`src/rtl/instruction_prefetch_queue_pkg.sv`:
```
// rtl/instruction_prefetch_queue_pkg.sv - shared word geometry and opcode encodings for the prefetch queue
package instruction_prefetch_queue_pkg;

  localparam int IPQ_DATAWIDTH    = 8;
  localparam int IPQ_OPCODE_WIDTH = 3;
  localparam int IPQ_DEPTH_LOG2   = 2;

  // Opcode encodings consumed by the decode stage downstream of the IR.
  typedef enum logic [IPQ_OPCODE_WIDTH-1:0] {
    OP_HLT = 3'b000,
    OP_SKZ = 3'b001,
    OP_ADD = 3'b010,
    OP_AND = 3'b011,
    OP_XOR = 3'b100,
    OP_LDA = 3'b101,
    OP_STO = 3'b110,
    OP_JMP = 3'b111
  } opcode_e;

endpackage

```
`src/rtl/ipq_storage.sv`:
```
// rtl/ipq_storage.sv - DEPTH x DATAWIDTH register array, one sync write port, one async read port
module ipq_storage
  import instruction_prefetch_queue_pkg::*;
#(
  parameter int DATAWIDTH  = IPQ_DATAWIDTH,
  parameter int DEPTH_LOG2 = IPQ_DEPTH_LOG2
) (
  input  logic                  clk,
  input  logic                  we,
  input  logic [DEPTH_LOG2-1:0] waddr,
  input  logic [DATAWIDTH-1:0]  wdata,
  input  logic [DEPTH_LOG2-1:0] raddr,
  output logic [DATAWIDTH-1:0]  rdata
);

  localparam int DEPTH = 1 << DEPTH_LOG2;

  // Contents are qualified by the queue pointers, so the array carries no reset.
  logic [DATAWIDTH-1:0] mem [DEPTH];

  always_ff @(posedge clk) begin
    if (we) begin
      mem[waddr] <= wdata;
    end
  end

  assign rdata = mem[raddr];

endmodule

```
`src/rtl/instruction_prefetch_queue.sv`:
```
// rtl/instruction_prefetch_queue.sv - prefetch FIFO feeding the instruction register
// Define IPQ_FLUSH_EN to add the flush port used to discard the queue on a taken branch.
module instruction_prefetch_queue
  import instruction_prefetch_queue_pkg::*;
#(
  parameter int DATAWIDTH    = IPQ_DATAWIDTH,
  parameter int OPCODE_WIDTH = IPQ_OPCODE_WIDTH,
  parameter int DEPTH_LOG2   = IPQ_DEPTH_LOG2
) (
  input  logic                              clk,
  input  logic                              clr,
`ifdef IPQ_FLUSH_EN
  input  logic                              flush,
`endif
  input  logic [DATAWIDTH-1:0]              in_data,
  input  logic                              in_valid,
  output logic                              in_ready,
  input  logic                              load,
  output logic [DATAWIDTH-1:0]              ir_out,
  output logic [OPCODE_WIDTH-1:0]           opcode,
  output logic [DATAWIDTH-OPCODE_WIDTH-1:0] operand,
  output logic                              ir_valid,
  output logic [DEPTH_LOG2:0]               count
);

  localparam int                DEPTH     = 1 << DEPTH_LOG2;
  localparam logic [DEPTH_LOG2:0] DEPTH_CNT = (DEPTH_LOG2+1)'(DEPTH);

  logic [DEPTH_LOG2-1:0] wr_ptr;
  logic [DEPTH_LOG2-1:0] rd_ptr;
  logic [DATAWIDTH-1:0]  head_data;
  logic                  full;
  logic                  empty;
  logic                  push;
  logic                  pop;
  logic                  hold_off;

  assign full     = (count == DEPTH_CNT);
  assign empty    = (count == '0);
  assign in_ready = !full;
  assign push     = in_valid && in_ready;
  assign pop      = load && !empty;

`ifdef IPQ_FLUSH_EN
  assign hold_off = clr || flush;
`else
  assign hold_off = clr;
`endif

  ipq_storage #(
    .DATAWIDTH  (DATAWIDTH),
    .DEPTH_LOG2 (DEPTH_LOG2)
  ) u_storage (
    .clk   (clk),
    .we    (push && !hold_off),
    .waddr (wr_ptr),
    .wdata (in_data),
    .raddr (rd_ptr),
    .rdata (head_data)
  );

  always_ff @(posedge clk) begin
    if (clr) begin
      wr_ptr   <= '0;
      rd_ptr   <= '0;
      count    <= '0;
      ir_out   <= '0;
      ir_valid <= 1'b0;
    end
`ifdef IPQ_FLUSH_EN
    else if (flush) begin
      // IR keeps its last word; only the speculative queue contents are dropped.
      wr_ptr   <= '0;
      rd_ptr   <= '0;
      count    <= '0;
      ir_valid <= 1'b0;
    end
`endif
    else begin
      if (push) begin
        wr_ptr <= wr_ptr + 1'b1;
      end
      if (load) begin
        // A load on an empty queue is a bubble: IR holds but is marked stale.
        ir_valid <= pop;
        if (pop) begin
          ir_out <= head_data;
          rd_ptr <= rd_ptr + 1'b1;
        end
      end
      if (push && !pop) begin
        count <= count + 1'b1;
      end else if (pop && !push) begin
        count <= count - 1'b1;
      end
    end
  end

  assign opcode  = ir_out[DATAWIDTH-1 -: OPCODE_WIDTH];
  assign operand = ir_out[DATAWIDTH-OPCODE_WIDTH-1:0];

endmodule

```
`config.mk`:
```
export PLATFORM = asap7
export DESIGN_NAME = instruction_prefetch_queue
export DESIGN_NICKNAME = d
export VERILOG_FILES = /design/src/rtl/instruction_prefetch_queue_pkg.sv /design/src/rtl/ipq_storage.sv /design/src/rtl/instruction_prefetch_queue.sv
export SDC_FILE = /design/constraint.sdc
export NUM_CORES = 1
export LEC_CHECK = 0
export BUFFER_PORTS_ARGS = -buffer_cell BUFx2_ASAP7_75t_R
export CORE_MARGIN = 1
export CORE_UTILIZATION = 56
export CORNER = WC
export DETAILED_ROUTE_END_ITERATION = 6
export PLACE_DENSITY = 0.79
export REMOVE_ABC_BUFFERS = 1
export SETUP_SLACK_MARGIN = 2.0
export SLEW_MARGIN = 10
export SYNTH_ARGS = -nofsm -noshare
export SYNTH_HDL_FRONTEND = slang
export SYNTH_SLANG_ARGS = --single-unit
```
`constraint.sdc`:
```
# times in ps, capacitances in fF
create_clock -name clk -period 470 [get_ports clk]
set_input_delay 47 -clock clk [delete_from_list [all_inputs] [get_ports clk]]
set_output_delay 47 -clock clk [all_outputs]
set_load 1 [all_outputs]
```
`asap7_excerpts/config.mk`:
```
# Some lines of asap7/config.mk
# A value set with ?= is a default, which the design's own settings replace.
export DONT_USE_CELLS          = *x1p*_ASAP7* *xp*_ASAP7*
export DONT_USE_CELLS          += SDF* ICG*
export IO_PLACER_H             ?= M4
export IO_PLACER_V             ?= M5
export MIN_ROUTING_LAYER       ?= M2
export MIN_CLK_ROUTING_LAYER   ?= M4
export MAX_ROUTING_LAYER       ?= M7
```
`asap7_excerpts/tech.lef`:
```
# Some lines of asap7/lef/asap7_tech_1x_201209.lef
LAYER M1
  TYPE ROUTING ;
  DIRECTION VERTICAL ;
  PITCH 0.036 ;
  WIDTH 0.018 ;
END M1
LAYER M2
  TYPE ROUTING ;
  DIRECTION HORIZONTAL ;
  WIDTH 0.018 ;
  PITCH 0.045 0.036 ;
END M2
LAYER M3
  TYPE ROUTING ;
  DIRECTION VERTICAL ;
  PITCH 0.036 ;
  WIDTH 0.018 ;
END M3
LAYER M4
  TYPE ROUTING ;
  DIRECTION HORIZONTAL ;
  PITCH 0.048 ;
  WIDTH 0.024 ;
END M4
LAYER M5
  TYPE ROUTING ;
  DIRECTION VERTICAL ;
  PITCH 0.048 ;
  WIDTH 0.024 ;
END M5
LAYER M6
  TYPE ROUTING ;
  DIRECTION HORIZONTAL ;
  PITCH 0.064 ;
  WIDTH 0.032 ;
END M6
LAYER M7
  TYPE ROUTING ;
  DIRECTION VERTICAL ;
  PITCH 0.064 ;
  WIDTH 0.032 ;
  TYPE ROUTING ;
  DIRECTION VERTICAL ;
END M7
# Some lines of asap7/lef/asap7sc7p5t_28_R_1x_220121a.lef
SITE asap7sc7p5t
  CLASS CORE ;
  SIZE 0.054 BY 0.270 ;
END asap7sc7p5t
```
`asap7_excerpts/setRC.tcl`:
```
# Some lines of asap7/setRC.tcl
# kohm/um and fF/um, for estimates until the routed wires are extracted.
set_layer_rc -layer M2 -resistance 4.62311E-02 -capacitance 1.84542E-01
set_layer_rc -layer M3 -resistance 3.63251E-02 -capacitance 1.53955E-01
set_layer_rc -layer M4 -resistance 2.03083E-02 -capacitance 1.89434E-01
set_layer_rc -layer M5 -resistance 1.93005E-02 -capacitance 1.71593E-01
set_layer_rc -layer M6 -resistance 1.18619E-02 -capacitance 1.76146E-01
set_layer_rc -layer M7 -resistance 1.25311E-02 -capacitance 1.47030E-01
set_wire_rc -signal -resistance 3.23151E-02 -capacitance 1.73323E-01
set_wire_rc -clock -resistance 5.13971E-02 -capacitance 1.44549E-01
```
`asap7_excerpts/cells.lib`:
```
/* Parts of the Liberty data used for synthesis and timing (excerpt, values as in the source).
   Cells: for some kinds of gate, the type with the most instances after synthesis of run 1. Some
   cells of the worst setup path after layout of run 1 are included. Delay tables are given for some
   arcs of that path. Further tables are examples, with their first few index points only. Units and
   nominal conditions, the same in each file, are given once. Other cells, attributes and tables are
   omitted. */
/* asap7/lib/NLDM/asap7sc7p5t_INVBUF_RVT_SS_nldm_220122.lib.gz */
library (asap7sc7p5t_INVBUF_RVT_SS_nldm_211120) {
  delay_model : table_lookup;
  capacitive_load_unit (1,ff);
  leakage_power_unit : "1pW";
  time_unit : "1ps";
  voltage_unit : "1V";
  nom_temperature : 100;
  nom_voltage : 0.63;
  operating_conditions (PVT_0P63V_100C) {
    process : 1;
    temperature : 100;
    voltage : 0.63;
  }
  cell (INVx1_ASAP7_75t_R) {
    area : 0.04374;
    leakage_power () {
      value : 707.158;
    }
    pin (Y) {
      direction : output;
      function : "!A";
      max_capacitance : 46.08;
    }
    pin (A) {
      direction : input;
      capacitance : 0.578766;
      rise_capacitance : 0.578766;
      fall_capacitance : 0.578112;
    }
  }
}
/* asap7/lib/NLDM/asap7sc7p5t_SEQ_RVT_SS_nldm_220123.lib */
library (asap7sc7p5t_SEQ_RVT_SS_nldm_220123) {
  lu_table_template (delay_template_7x7) {
    variable_1 : input_net_transition;
    variable_2 : total_output_net_capacitance;
  }
  power_lut_template (passive_power_template_7x1) {
    variable_1 : input_transition_time;
  }
  cell (DFFHQNx1_ASAP7_75t_R) {
    area : 0.2916;
    leakage_power () {
      value : 3148.24;
    }
    pin (QN) {
      direction : output;
      function : "IQN";
      max_capacitance : 46.08;
      timing () {
        related_pin : "CLK";
        timing_sense : non_unate;
        timing_type : rising_edge;
        cell_rise (delay_template_7x7) {
          index_1 ("5, 10, 20, 40, 80, 160, 320");
          index_2 ("0.72, 1.44, 2.88, 5.76, 11.52, 23.04, 46.08");
          values ( \
            "68.8935, 76.5347, 89.0468, 110.158, 148.157, 222.098, 369.315", \
            "70.7005, 78.3365, 90.8545, 111.962, 149.964, 223.905, 371.122", \
            "74.3807, 82.0118, 94.5251, 115.641, 153.635, 227.579, 374.803", \
            "81.1795, 88.81, 101.323, 122.435, 160.434, 234.392, 381.591", \
            "91.51, 99.1698, 111.686, 132.8, 170.79, 244.732, 391.961", \
            "106.218, 113.873, 126.389, 147.51, 185.513, 259.439, 406.666", \
            "126.752, 134.408, 146.944, 168.06, 206.058, 280.033, 427.459" \
          );
        }
      }
    }
    pin (CLK) {
      direction : input;
      capacitance : 0.446638;
      rise_capacitance : 0.446567;
      fall_capacitance : 0.446638;
      internal_power () {
        when : "(!D * !QN)";
        fall_power (passive_power_template_7x1) {
          index_1 ("5, 10");
          values ( \
            "0.451302, 0.449199" \
          );
        }
      }
    }
    pin (D) {
      direction : input;
      capacitance : 0.524726;
      rise_capacitance : 0.524726;
      fall_capacitance : 0.518657;
    }
    ff (IQN,IQNN) {
      clocked_on : "CLK";
      next_state : "!D";
    }
  }
}
/* asap7/lib/NLDM/asap7sc7p5t_SIMPLE_RVT_SS_nldm_211120.lib.gz */
library (asap7sc7p5t_SIMPLE_RVT_SS_nldm_211120) {
  lu_table_template (delay_template_7x7_x1) {
    variable_1 : input_net_transition;
    variable_2 : total_output_net_capacitance;
  }
  power_lut_template (power_template_7x7_x1) {
    variable_1 : input_transition_time;
    variable_2 : total_output_net_capacitance;
  }
  cell (NAND2x1_ASAP7_75t_R) {
    area : 0.08748;
    leakage_power () {
      value : 1019.9;
    }
    pin (Y) {
      direction : output;
      function : "(!A) + (!B)";
      max_capacitance : 46.08;
      internal_power () {
        related_pin : "B";
        rise_power (power_template_7x7_x1) {
          index_1 ("5, 10");
          index_2 ("0.72, 1.44, 2.88");
          values ( \
            "0.154834, 0.159677, 0.1632", \
            "0.148475, 0.154539, 0.158739" \
          );
        }
      }
    }
    pin (A) {
      direction : input;
      capacitance : 0.924899;
      rise_capacitance : 0.924899;
      fall_capacitance : 0.89242;
    }
    pin (B) {
      direction : input;
      capacitance : 0.924444;
      rise_capacitance : 0.924352;
      fall_capacitance : 0.924444;
    }
  }
  cell (OR2x2_ASAP7_75t_R) {
    area : 0.08748;
    pin (Y) {
      direction : output;
      function : "(A) + (B)";
      max_capacitance : 92.16;
      timing () {
        related_pin : "B";
        timing_sense : positive_unate;
        timing_type : combinational;
        cell_rise (delay_template_7x7_x1) {
          index_1 ("5, 10, 20, 40, 80, 160, 320");
          index_2 ("1.44, 2.88, 5.76, 11.52, 23.04, 46.08, 92.16");
          values ( \
            "25.4373, 30.8052, 40.5336, 59.2504, 96.2516, 170.067, 317.613", \
            "27.3071, 32.6016, 42.3941, 61.0974, 98.2125, 171.942, 319.469", \
            "30.8943, 36.2329, 45.9611, 64.6709, 101.709, 175.532, 323.074", \
            "37.8395, 43.1584, 52.8576, 71.5199, 108.34, 182.197, 329.742", \
            "48.3695, 53.9155, 63.707, 82.4349, 119.247, 193.085, 340.648", \
            "63.1556, 69.0003, 79.1139, 97.7173, 134.68, 208.346, 355.525", \
            "83.7985, 90.4049, 100.819, 119.657, 156.836, 230.516, 378.034" \
          );
        }
      }
    }
    pin (A) {
      direction : input;
      capacitance : 0.473034;
      rise_capacitance : 0.464643;
      fall_capacitance : 0.473034;
    }
    pin (B) {
      direction : input;
      capacitance : 0.486821;
      rise_capacitance : 0.486821;
      fall_capacitance : 0.485815;
    }
  }
}
```
==> Use of the excerpt's cells after synthesis of run 1 <==
{ "synth_cell_usage": {"columns": ["lib_cell", "n", "area_um2"], "rows": [
  ["DFFHQNx1", 48, 13.997],
  ["INVx1", 39, 1.706],
  ["NAND2x1", 37, 3.237],
  ["OR2x2", 1, 0.087],
  ["other types (26)", 152, 15.455],
  ["total", 277, 34.482]
]} }

==> Slew, load and delay along the final worst setup path of run 1 <==
With extracted wires. A load is pins plus wire; the timer also models wire resistance, so a delay can differ from the table's value at that load.
{ "layout_launch": {"path_kind": "reg2reg", "launch_clk_at_ps": 83.5} }
{ "layout_arcs": {"columns": ["lib_cell", "arc", "edge_in_out", "input_wire_delay_ps", "input_slew_ps", "output_load_fF", "arc_delay_ps", "out_arrival_ps"], "rows": [
  ["DFFHQNx1", "CLK->QN", "rise->rise", 0.0, 67.4, 6.05, 131.2, 214.7],
  ["AND3x1", "A->Y", "rise->rise", 0.6, 103.8, 1.15, 58.7, 274.0],
  ["OR2x2", "B->Y", "rise->rise", 0.1, 28.0, 16.05, 80.6, 354.6],
  ["OR3x1", "A->Y", "rise->rise", 0.9, 126.4, 0.90, 44.0, 399.5],
  ["AND3x2", "B->Y", "rise->rise", 0.2, 20.7, 0.62, 40.7, 440.3]
]} }
{ "layout_path_end": {"arrival_time_ps": 440.4, "t_required_ps": 534.8, "path_slack_ps": 94.4} }

==> run_results.csv, run 1 <==
group,metric,value,unit
die,coreArea,58.8,um2
critical_path,crit_family,"simple AND/OR/NAND/NOR gates",
clock_tree,ctsResizeCount,0,
yosys,syn_area,34.5,um2
clock_tree,clkSinkCount,48,
critical_path,startpoint_type,"flip-flop",
route,ant_nets,0,
layout,final_common_cell,"BUFx2",
clock_tree,cts_made_buffers,5,
yosys,avgSynthCellArea,0.124,um2
route,m3_length,248,um
die,die_h,9.85,um
flow_run,maxCapViolCount,0,
sta,hold_viol,0,
route,wl_per_cell,1.55,um
clock_tree,cts_tree,"done",
pwr,peakVddDrop,1.76,mV
critical_path,worstPathCellList,"AND3x1 -> OR2x2 -> OR3x1 -> AND3x2",
global_routing,grt_max_degree,35,
layout,multi_input_area,16.2,um2
pwr,powerDensity,7090,mW/mm2
yosys,synth-seq-area-share,40.6,%
place,numPortBuffers,32,
sta,tns,0,ps
yosys,yosysWarnings,1,
route,wl_m4,54,um
place,gp_congestion,0.549,
place,placed_cells,345,
pwr,power_leakage,442,nW
layout,layout-drive-gt1-share,37.1,%
sta,drv_slew,0,
critical_path,cp.depth,4,
place,dp_hpwl,399,um
critical_path,crit_arrival,440,ps
layout,syn2layout_area_growth,9.64,%
route,drt_iter0_markers,30,
route,vias,2311,
die,num_rows,28,
critical_path,setup.worst_path.end_class,"flip-flop",
sta,slew_headroom,53.2,%
die,dieArea,96.9,um2
yosys,synthDistinctLibCells,30,
die,ios,33,
clock_tree,hold_buffers,9,
critical_path,critical_path_class,"reg -> reg",
layout,antennaDiodeCount,0,
critical_path,crit_fanout,18,
die,start_util,58.7,%
hold_path,min_path_cells,3,
route,avgViaCountPerCell,6.37,
route,wl_m2,244,um
layout,layout_common_cells,"48 x BUFx2, 47 x DFFHQNx1, 39 x INVx1, 37 x NAND2x1, 25 x OR3x1",
global_routing,grt_usage,7.21,%
clock_tree,cts_root_buffer,"BUFx2",
sta,period_needed,376,ps
route,drt_wl_total,564,um
yosys,syn_inst,277,
hold_path,hp-class,"in -> reg",
layout,nNetsFinal,318,
clock_tree,h-tree-depth,2,
route,route.detailed.drc,0,
layout,register_area,14.0,um2
clock_tree,path_clk_slew,67,ps
layout,final_cells,363,
layout,n_fill_cell,333,
critical_path,crit_slowest_cell,"DFFHQNx1",
run_status,status,"finished, final reports clean",
sta,tightest_slew,150,ps
global_routing,overflow,0,
critical_path,slowest_delay,131,ps
clock_tree,clkLatencyLatePin,85,ps
sta,period_share,79.9,%
sta,timing.fmax,2.66,GHz
route,drt_first_pass_iters,4,
critical_path,required,535,ps
route,maxUsedRoutingLayer,"M5",
critical_path,worst-path-buf-inv,0,
sta,setup_viol,0,
sta,clock-skew-final,8.90,ps
clock_tree,post-cts-setup-buffers,0,
global_routing,grt_pass1_vias,2065,
critical_path,reg2reg_depth,4,
yosys,ys_ff_latch,48,
die,die_w,9.85,um
clock_tree,cts_buffer_depth,2,
global_routing,grt_pass1_wl,925,um
sta,rsz0062_at_grt,"no",
-- worst register-to-register path, stage delays in order (launching register included) --
cell and delay [ps]:
DFFHQNx1 131, AND3x1 59, OR2x2 81, OR3x1 45, AND3x2 41
-- cell families after synthesis --
group	count (synthesis)	share of synthesized area (%)
compound gates	66	20.5
xor+xnor	2	0.930
buf+inv	64	12.3
flops	48	40.6
simple gates	97	25.7
-- synthesized netlist by cell type --
master	instances	area share (%)
INVx2	2	0.34
BUFx3	4	1.0
AND3x2	9	2.7
AO211x2	1	0.68
BUFx4f	1	0.34
DFFHQNx1	48	41
OA211x2	17	5.8
INVx3	1	0.21
NOR2x2	1	0.42
AND2x2	4	1.0
AOI21x1	9	3.0
AND3x1	13	3.3
AND2x4	1	0.42
AO21x1	18	4.6
BUFx12f	1	0.76
NAND2x1	37	9.4
XNOR2x2	2	0.93
AOI211x1	1	0.51
AND5x1	1	0.34
OR3x1	25	6.3
AND4x1	1	0.30
BUFx6f	5	2.1
BUFx5	2	0.68
NAND2x2	1	0.42
OR2x2	1	0.25
BUFx2	9	1.9
NOR2x1	2	0.51
INVx1	39	4.9
AND4x2	1	0.34
OA21x2	20	5.9
-- final timing paths --
check	slack (ps)	from	end
worst max-delay path	94	count[2]	ir_out[6]
worst min-delay path	8	load	ir_valid
worst max register to register	94	count[2]	ir_out[6]
worst min register to register	96	u_storage.mem[1][4]	u_storage.mem[1][4]
-- layer usage --
layer  vias up  global-route usage [%]
M4          21                    2.33
M2        1200                    18.2
M7           -                       0
M3         127                    12.8
M1         963                       -
M6           0                       0
M5           0                    1.95
-- through the flow --
step | power, mW | setup WS, ps | hold WS, ps | utilization, % | cell area, um2
detailed placement | 0.220 | 106 | 84.1 | 61.7 | 36.3
floorplan | 0.208 | 57.7 | 41.9 | - | 32.1
global placement | 0.219 | 105 | 84.7 | 61.7 | 36.3
global route | 0.277 | 81.9 | 5.20 | 64.3 | 37.8
CTS | 0.269 | 95.3 | 2.69 | 64.2 | 37.7
finish | 0.268 | 94.4 | 7.52 | 64.3 | 37.8
-- final cells by class --
class                      count  share of cell area (%)
multi-input combinational    165                    43.0
clock inverter                 1                   0.309
sequential                    48                    37.1
inverter                      42                    5.01
clock buffer                   7                    1.81
tap                           56                    4.32
timing repair buffer          44                    8.52
-- where the power goes --
group	switching [mW]	internal [mW]	total, mW	leakage, nW
sequential	0.0137	0.132	0.146	143
combinational	0.0301	0.0410	0.0714	285
clock	0.0311	0.0200	0.0511	13.0
-- state kept, by name (all words and copies together) (netlist names) --
register and flops:
count 3, ir_out 8, ir_valid 1, rd_ptr 2, u_storage.mem 32, wr_ptr 2
(Power assumes the default switching activity.)
==> run 2: changes to the inputs <==
Settings changed: ABC_AREA from default to 1.
Clock period 470 ps to 350 ps, I/O delays scaled along.
==> run 2 against run 1 <==
The flow now finishes with violations (setup timing); first-iteration DRC count down 43%; critical path depth up 2; maximum frequency up 0.84%; largest cell class unchanged; highest routed layer unchanged.
==> run_results.csv, run 2 <==
group,metric,value,unit
run_status,status,"finished with violations",
run_status,violations,"setup timing",
global_routing,grt_usage,7.43,%
die,die_w,9.84,um
global_routing,grt_pass1_wl,937,um
route,drt_wl_total,581,um
route,ant_nets,0,
yosys,synth_common_cells,"48 x DFFHQNx1, 45 x INVx1, 37 x OA21x2",
route,m3_length,270,um
layout,reg_top3,"u_storage.mem x32, ir_out x8, count x3",
layout,n_fill_cell,306,
layout,antennaDiodeCount,0,
critical_path,crit_family,"simple AND/OR/NAND/NOR gates",
clock_tree,cts_root_buffer,"BUFx2",
layout,final_common_cell,"BUFx2",
sta,setup_viol,47,
route,drt_first_pass_iters,3,
critical_path,crit_slowest_cell,"DFFHQNx1",
critical_path,slowest_delay,96,ps
pwr,power_frac_comb,37.8,%
route,route.detailed.drc,0,
clock_tree,h-tree-depth,2,
layout,layout_common_cells,"71 x BUFx2, 48 x DFFHQNx1, 43 x INVx1, 37 x OA21x2, 33 x OAI21x1",
pwr,p_int,0.279,mW
sta,hold_viol,0,
route,wl_per_cell,1.46,um
route,wl_m4,49,um
yosys,syn_area,34.4,um2
yosys,synth-seq-area-share,40.7,%
clock_tree,cts_buffer_depth,2,
die,dieArea,96.8,um2
sta,slew_headroom,45.7,%
flow_run,maxCapViolCount,0,
die,num_rows,28,
sta,drv_slew,0,
yosys,yosysMostFrequentCell,"DFFHQNx1",
yosys,synthDistinctLibCells,21,
pwr,peakVddDrop,2.43,mV
place,numPortBuffers,32,
sta,tns,-535,ps
critical_path,r2r-start,"count[1]",
critical_path,crit_fanout,16,
yosys,syn_inst,276,
global_routing,grt_max_degree,18,
yosys,synth_flop_cell,"DFFHQNx1",
critical_path,required,414,ps
critical_path,critical_path_class,"reg -> reg",
layout,largest-register,"u_storage.mem",
clock_tree,cts_made_buffers,5,
clock_tree,cts_tree,"done",
yosys,synthTopCellsByArea,"DFFHQNx1 41%, OAI21x1 11%, OA21x2 11%",
yosys,ys_ff_latch,48,
die,ios,33,
global_routing,overflow,0,
sta,timing.fmax,2.68,GHz
pwr,swShare,31.5,%
layout,largest_register_ffs,32,
yosys,yosysWarnings,1,
pwr,power_leakage,476,nW
critical_path,cpMostUsedCell,"NAND2x2",
pwr,switching_power,0.128,mW
critical_path,critPathLaunch,"count[1]",
layout,nNetsFinal,352,
layout,syn2layout_area_growth,17.9,%
die,coreArea,58.8,um2
route,vias,2386,
clock_tree,clkSinkCount,48,
critical_path,crit_arrival,436,ps
route,avgViaCountPerCell,6.01,
pwr,pwr-share-seq,48.1,%
critical_path,startpoint_type,"flip-flop",
sta,clock-skew-final,10.4,ps
critical_path,worstPathCellList,"BUFx3 -> NAND2x2 -> OAI21x1 -> NOR2x2 -> NAND2x2 -> OA21x2",
hold_path,min_from,"in_data[6]",
sta,worst_slack,-22.5,ps
clock_tree,path_clk_slew,67,ps
pwr,p_total,0.408,mW
pwr,powerDensity,10000,mW/mm2
die,die_h,9.84,um
yosys,synth.top_cell.area_share,40.7,%
place,gp_congestion,0.556,
place,dp_hpwl,391,um
sta,period_share,106,%
clock_tree,clkLatencyLatePin,85,ps
sta,tightest_slew,174,ps
die,start_util,58.5,%
route,wl_m2,249,um
yosys,synth_top_area_cell,"DFFHQNx1",
route,drt_iter0_markers,17,
critical_path,worst-path-buf-inv,1,
critical_path,setup.worst_path.end_class,"flip-flop",
sta,rsz0062_at_grt,"yes",
layout,layout-drive-gt1-share,41.1,%
global_routing,grt_pass1_vias,2123,
hold_path,hp-class,"in -> reg",
pwr,clkPwrFrac,14.1,%
sta,period_needed,373,ps
yosys,avgSynthCellArea,0.125,um2
yosys,async_flop_share,0,%
-- run 2: cell types whose count changed in the layout (fill, tap and decap cells not counted), sizes merged, moves of 2 or more --
cell / change
AND3: -20
OR3: -23
OAI21: +33
AOI21: -5
INV: +4
NOR2: +4
AND2: +2
AO21: +12
BUF: +32
OA21: +17
OA211: -17
-- run 2: power by group through the flow --
stage	Sequential, mW	Combinational (mW)	Clock (mW)
after global routing	0.198	0.162	0.0614
after CTS	0.196	0.150	0.0576
final	0.196	0.154	0.0574
after global placement	0.202	0.141	0
after detailed placement	0.202	0.143	0
after floorplan	0.205	0.111	0
-- run 2: worst min-delay path: stages --
cell    delay, ps
BUFx2          23
BUFx2          31
OA21x2         36
-- run 2: final timing paths --
check	slack, ps	to	cells past startpoint
worst max-delay path	-23	u_storage.mem[2][7]	6
worst min-delay path	7	u_storage.mem[0][6]	3
worst max register to register	-23	u_storage.mem[2][7]	6
worst min register to register	91	u_storage.mem[3][7]	3
-- run 2: area by class of cell --
| cell class | instances | area [um2] | share of cell area, % |
|---|---|---|---|
| clock buffer | 7 | 0.510 | 1.26 |
| clock inverter | 1 | 0.102 | 0.252 |
| inverter | 46 | 2.07 | 5.10 |
| multi-input combinational | 163 | 16.4 | 40.5 |
| sequential | 48 | 14.0 | 34.5 |
| tap | 56 | 1.63 | 4.02 |
| timing repair buffer | 76 | 5.83 | 14.4 |
-- run 2: logic make-up (layout without fill, tap and decap cells) --
group / after synthesis / count (layout) / share of synthesized area [%]
XOR/XNOR: 1 / 1 / 0.466
AND/OR/NAND/NOR: 57 / 58 / 15.7
AO/OA/AOI/OAI: 104 / 104 / 31.1
buffers and inverters: 66 / 130 / 12.0
flip-flops: 48 / 48 / 40.7
-- run 2: stage by stage --
stage / cells / hold WS, ps / util, % / instance area, um2 / worst slack, ps
floorplan: 256 / 26.3 / - / 32.3 / -71.5
detailed placement: 358 / 67.8 / 63.6 / 37.4 / 8.11
global route: 397 / 0.120 / 69.0 / 40.6 / -31.4
global placement: 358 / 65.2 / 63.6 / 37.4 / 14.5
CTS: 385 / 0.248 / 67.3 / 39.6 / -13.1
finish: 397 / 6.58 / 69.0 / 40.6 / -22.5
-- run 2: per-layer routing --
metal / share of wire, % / GRT usage (%)
M2: 43 / 17.8
M3: 46 / 14.1
M4: 8.4 / 2.50
M5: 2.1 / 1.91
M6: 0 / 0
M7: 0 / 0
-- run 2: what timing repair did --
action / 4_1_cts / 5_1_grt
pin swaps: 4 / 10
setup buffers: 4 / 6
gates resized for setup: 7 / 6
endpoints found under the hold margin: 34 / 13
setup endpoints to repair: 15 / 35
hold buffers: 15 / 6
cloned: 0 / 1
==> run 3: changes to the inputs <==
Settings changed: ABC_AREA 1 to default, CAP_MARGIN from default to 10.
==> run 3 against run 2 <==
The run now ends clean; critical path type unchanged; clock-buffer cell count stayed put; power is 9.4% lower; critical endpoint is now u_storage.mem[1][1]; worst hold slack better by 2.2 ps; sequential share of layout area is 1.2 points higher; global-route usage is 0.057 points higher.
==> run_results.csv, run 3 (synthesized netlist as in run 1, its figures left out) <==
group,metric,value,unit
hold_path,hp-class,"in -> reg",
run_status,status,"finished, final reports clean",
clock_tree,cts_tree,"done",
route,drt_first_pass_iters,3,
pwr,clkPwrFrac,20.0,%
place,gp_congestion,0.547,
place,numPortBuffers,32,
sta,setup_viol,0,
route,vias,2373,
layout,reg_top3,"u_storage.mem x32, ir_out x8, count x3",
route,ant_nets,0,
sta,tightest_slew,124,ps
critical_path,worst-path-buf-inv,0,
critical_path,startpoint_type,"flip-flop",
global_routing,grt_max_degree,35,
route,route.detailed.drc,0,
layout,design_area,39.3,um2
route,avgViaCountPerCell,6.23,
layout,register_area,14.0,um2
global_routing,overflow,0,
critical_path,cp.depth,4,
layout,antennaDiodeCount,0,
critical_path,crit_family,"compound AO/OA/AOI/OAI gates",
die,coreArea,58.8,um2
critical_path,setup.worst_path.end_class,"flip-flop",
sta,drv_slew,0,
layout,syn2layout_area_growth,14.0,%
layout,multi_input_area,16.3,um2
die,dieArea,96.9,um2
die,ios,33,
clock_tree,h-tree-depth,2,
sta,timing.fmax,2.96,GHz
critical_path,critical_path_class,"reg -> reg",
route,drt_iter0_markers,48,
clock_tree,cts_root_buffer,"BUFx2",
die,die_w,9.85,um
hold_path,min_path_cells,4,
place,placed_cells,352,
sta,slew_headroom,61.3,%
critical_path,crit_arrival,402,ps
sta,rsz0062_at_grt,"no",
clock_tree,clkSinkCount,48,
die,num_rows,28,
pwr,power_frac_comb,27.1,%
clock_tree,cts_buffer_depth,2,
pwr,powerDensity,9390,mW/mm2
place,post_dp_cell_area,36.9,um2
clock_tree,path_clk_slew,67,ps
critical_path,reg2reg_depth,4,
layout,layout_common_cells,"65 x BUFx2, 47 x DFFHQNx1, 39 x INVx1, 37 x NAND2x1, 25 x OR3x1",
pwr,power_leakage,467,nW
global_routing,grt_usage,7.49,%
route,drt_wl_total,575,um
global_routing,grt_pass1_wl,957,um
clock_tree,cts_made_buffers,5,
pwr,peakVddDrop,2.34,mV
layout,final_common_cell,"BUFx2",
layout,largest_register_ffs,32,
layout,largest-register,"u_storage.mem",
layout,n_fill_cell,340,
sta,hold_viol,0,
critical_path,required,414,ps
route,wl_per_cell,1.51,um
critical_path,slowest_delay,109,ps
layout,layout-drive-gt1-share,40.9,%
place,dp_hpwl,411,um
layout,final_cells,381,
critical_path,crit_fanout,10,
sta,clock-skew-final,10.8,ps
sta,period_share,96.5,%
global_routing,grt_pass1_vias,2118,
layout,post-route-util,66.9,%
critical_path,worstPathCellList,"NAND2x1 -> OA211x2 -> NAND2x2 -> AO21x1",
die,start_util,58.7,%
clock_tree,clkLatencyLatePin,88,ps
flow_run,maxCapViolCount,0,
die,die_h,9.85,um
pwr,swShare,27.7,%
pwr,p_int,0.266,mW
critical_path,crit_slowest_cell,"DFFHQNx1",
layout,nNetsFinal,336,
sta,worst_hold_slack,8.80,ps
pwr,pwr-share-seq,52.9,%
sta,period_needed,338,ps
pwr,switching_power,0.102,mW
-- run 3: cell count changes in the layout (fill, tap and decap cells not counted), sizes merged, moves of 2 or more --
| cell | change |
|---|---|
| BUF | -14 |
| OA211 | +17 |
| OA21 | -17 |
| NOR2 | -4 |
| AND3 | +20 |
| AOI21 | +5 |
| OR3 | +23 |
| AO21 | -12 |
| AND2 | -2 |
| INV | -4 |
| OAI21 | -33 |
-- run 3: through the flow --
| stage | power, mW | setup slack [ps] | setup TNS, ps |
|---|---|---|---|
| finish | 0.369 | 12.2 | 0 |
| global route | 0.381 | 4.88 | 0 |
| CTS | 0.368 | 3.80 | 0 |
| detailed placement | 0.297 | 8.11 | 0 |
| global placement | 0.296 | 15.6 | 0 |
| floorplan | 0.279 | -62.3 | -550 |
-- run 3: cell type report --
type	count	share of cell area [%]
Timing Repair Buffer	62	11.7
Clock inverter	1	0.260
Tap cell	56	4.15
Clock buffer	7	1.97
Multi-Input combinational cell	165	41.4
Inverter	42	4.82
Sequential cell	48	35.6
-- run 3: path summary, 6_finish.rpt --
kind / end / from / slack [ps]
max: u_storage.mem[1][1] / count[0] / 12
min: wr_ptr[1] / clr / 9
max reg2reg: u_storage.mem[1][1] / count[0] / 12
min reg2reg: u_storage.mem[1][0] / u_storage.mem[1][0] / 95
-- run 3: repair_timing --
item | CTS | global route
setup endpoints to repair | 5 | 12
hold buffers | 12 | 8
resized for setup | 1 | 1
setup buffers | 0 | 1
hold endpoints to repair | 26 | 10
pin swaps | 0 | 0
-- run 3: power by group through the flow --
stage	Sequential, mW	Clock (mW)	Combinational (mW)
detailed placement	0.201	0	0.0961
floorplan	0.201	0	0.0774
global placement	0.201	0	0.0951
global route	0.198	0.0774	0.106
CTS	0.196	0.0739	0.0985
finish	0.195	0.0739	0.0999
-- run 3: worst register-to-register path, stage by stage (launching register included) --
cell and delay, ps:
DFFHQNx1 109, NAND2x1 30, OA211x2 79, NAND2x2 57, AO21x1 42
-- run 3: layer usage --
| metal | vias to the layer above | routed length (um) | track usage [%] |
|---|---|---|---|
| M4 | 17 | 46 | 2.37 |
| M2 | 1234 | 257 | 18.7 |
| M3 | 123 | 257 | 13.5 |
| M1 | 999 | - | - |
| M6 | 0 | 0 | 0 |
| M7 | - | 0 | 0 |
| M5 | 0 | 14 | 1.99 |
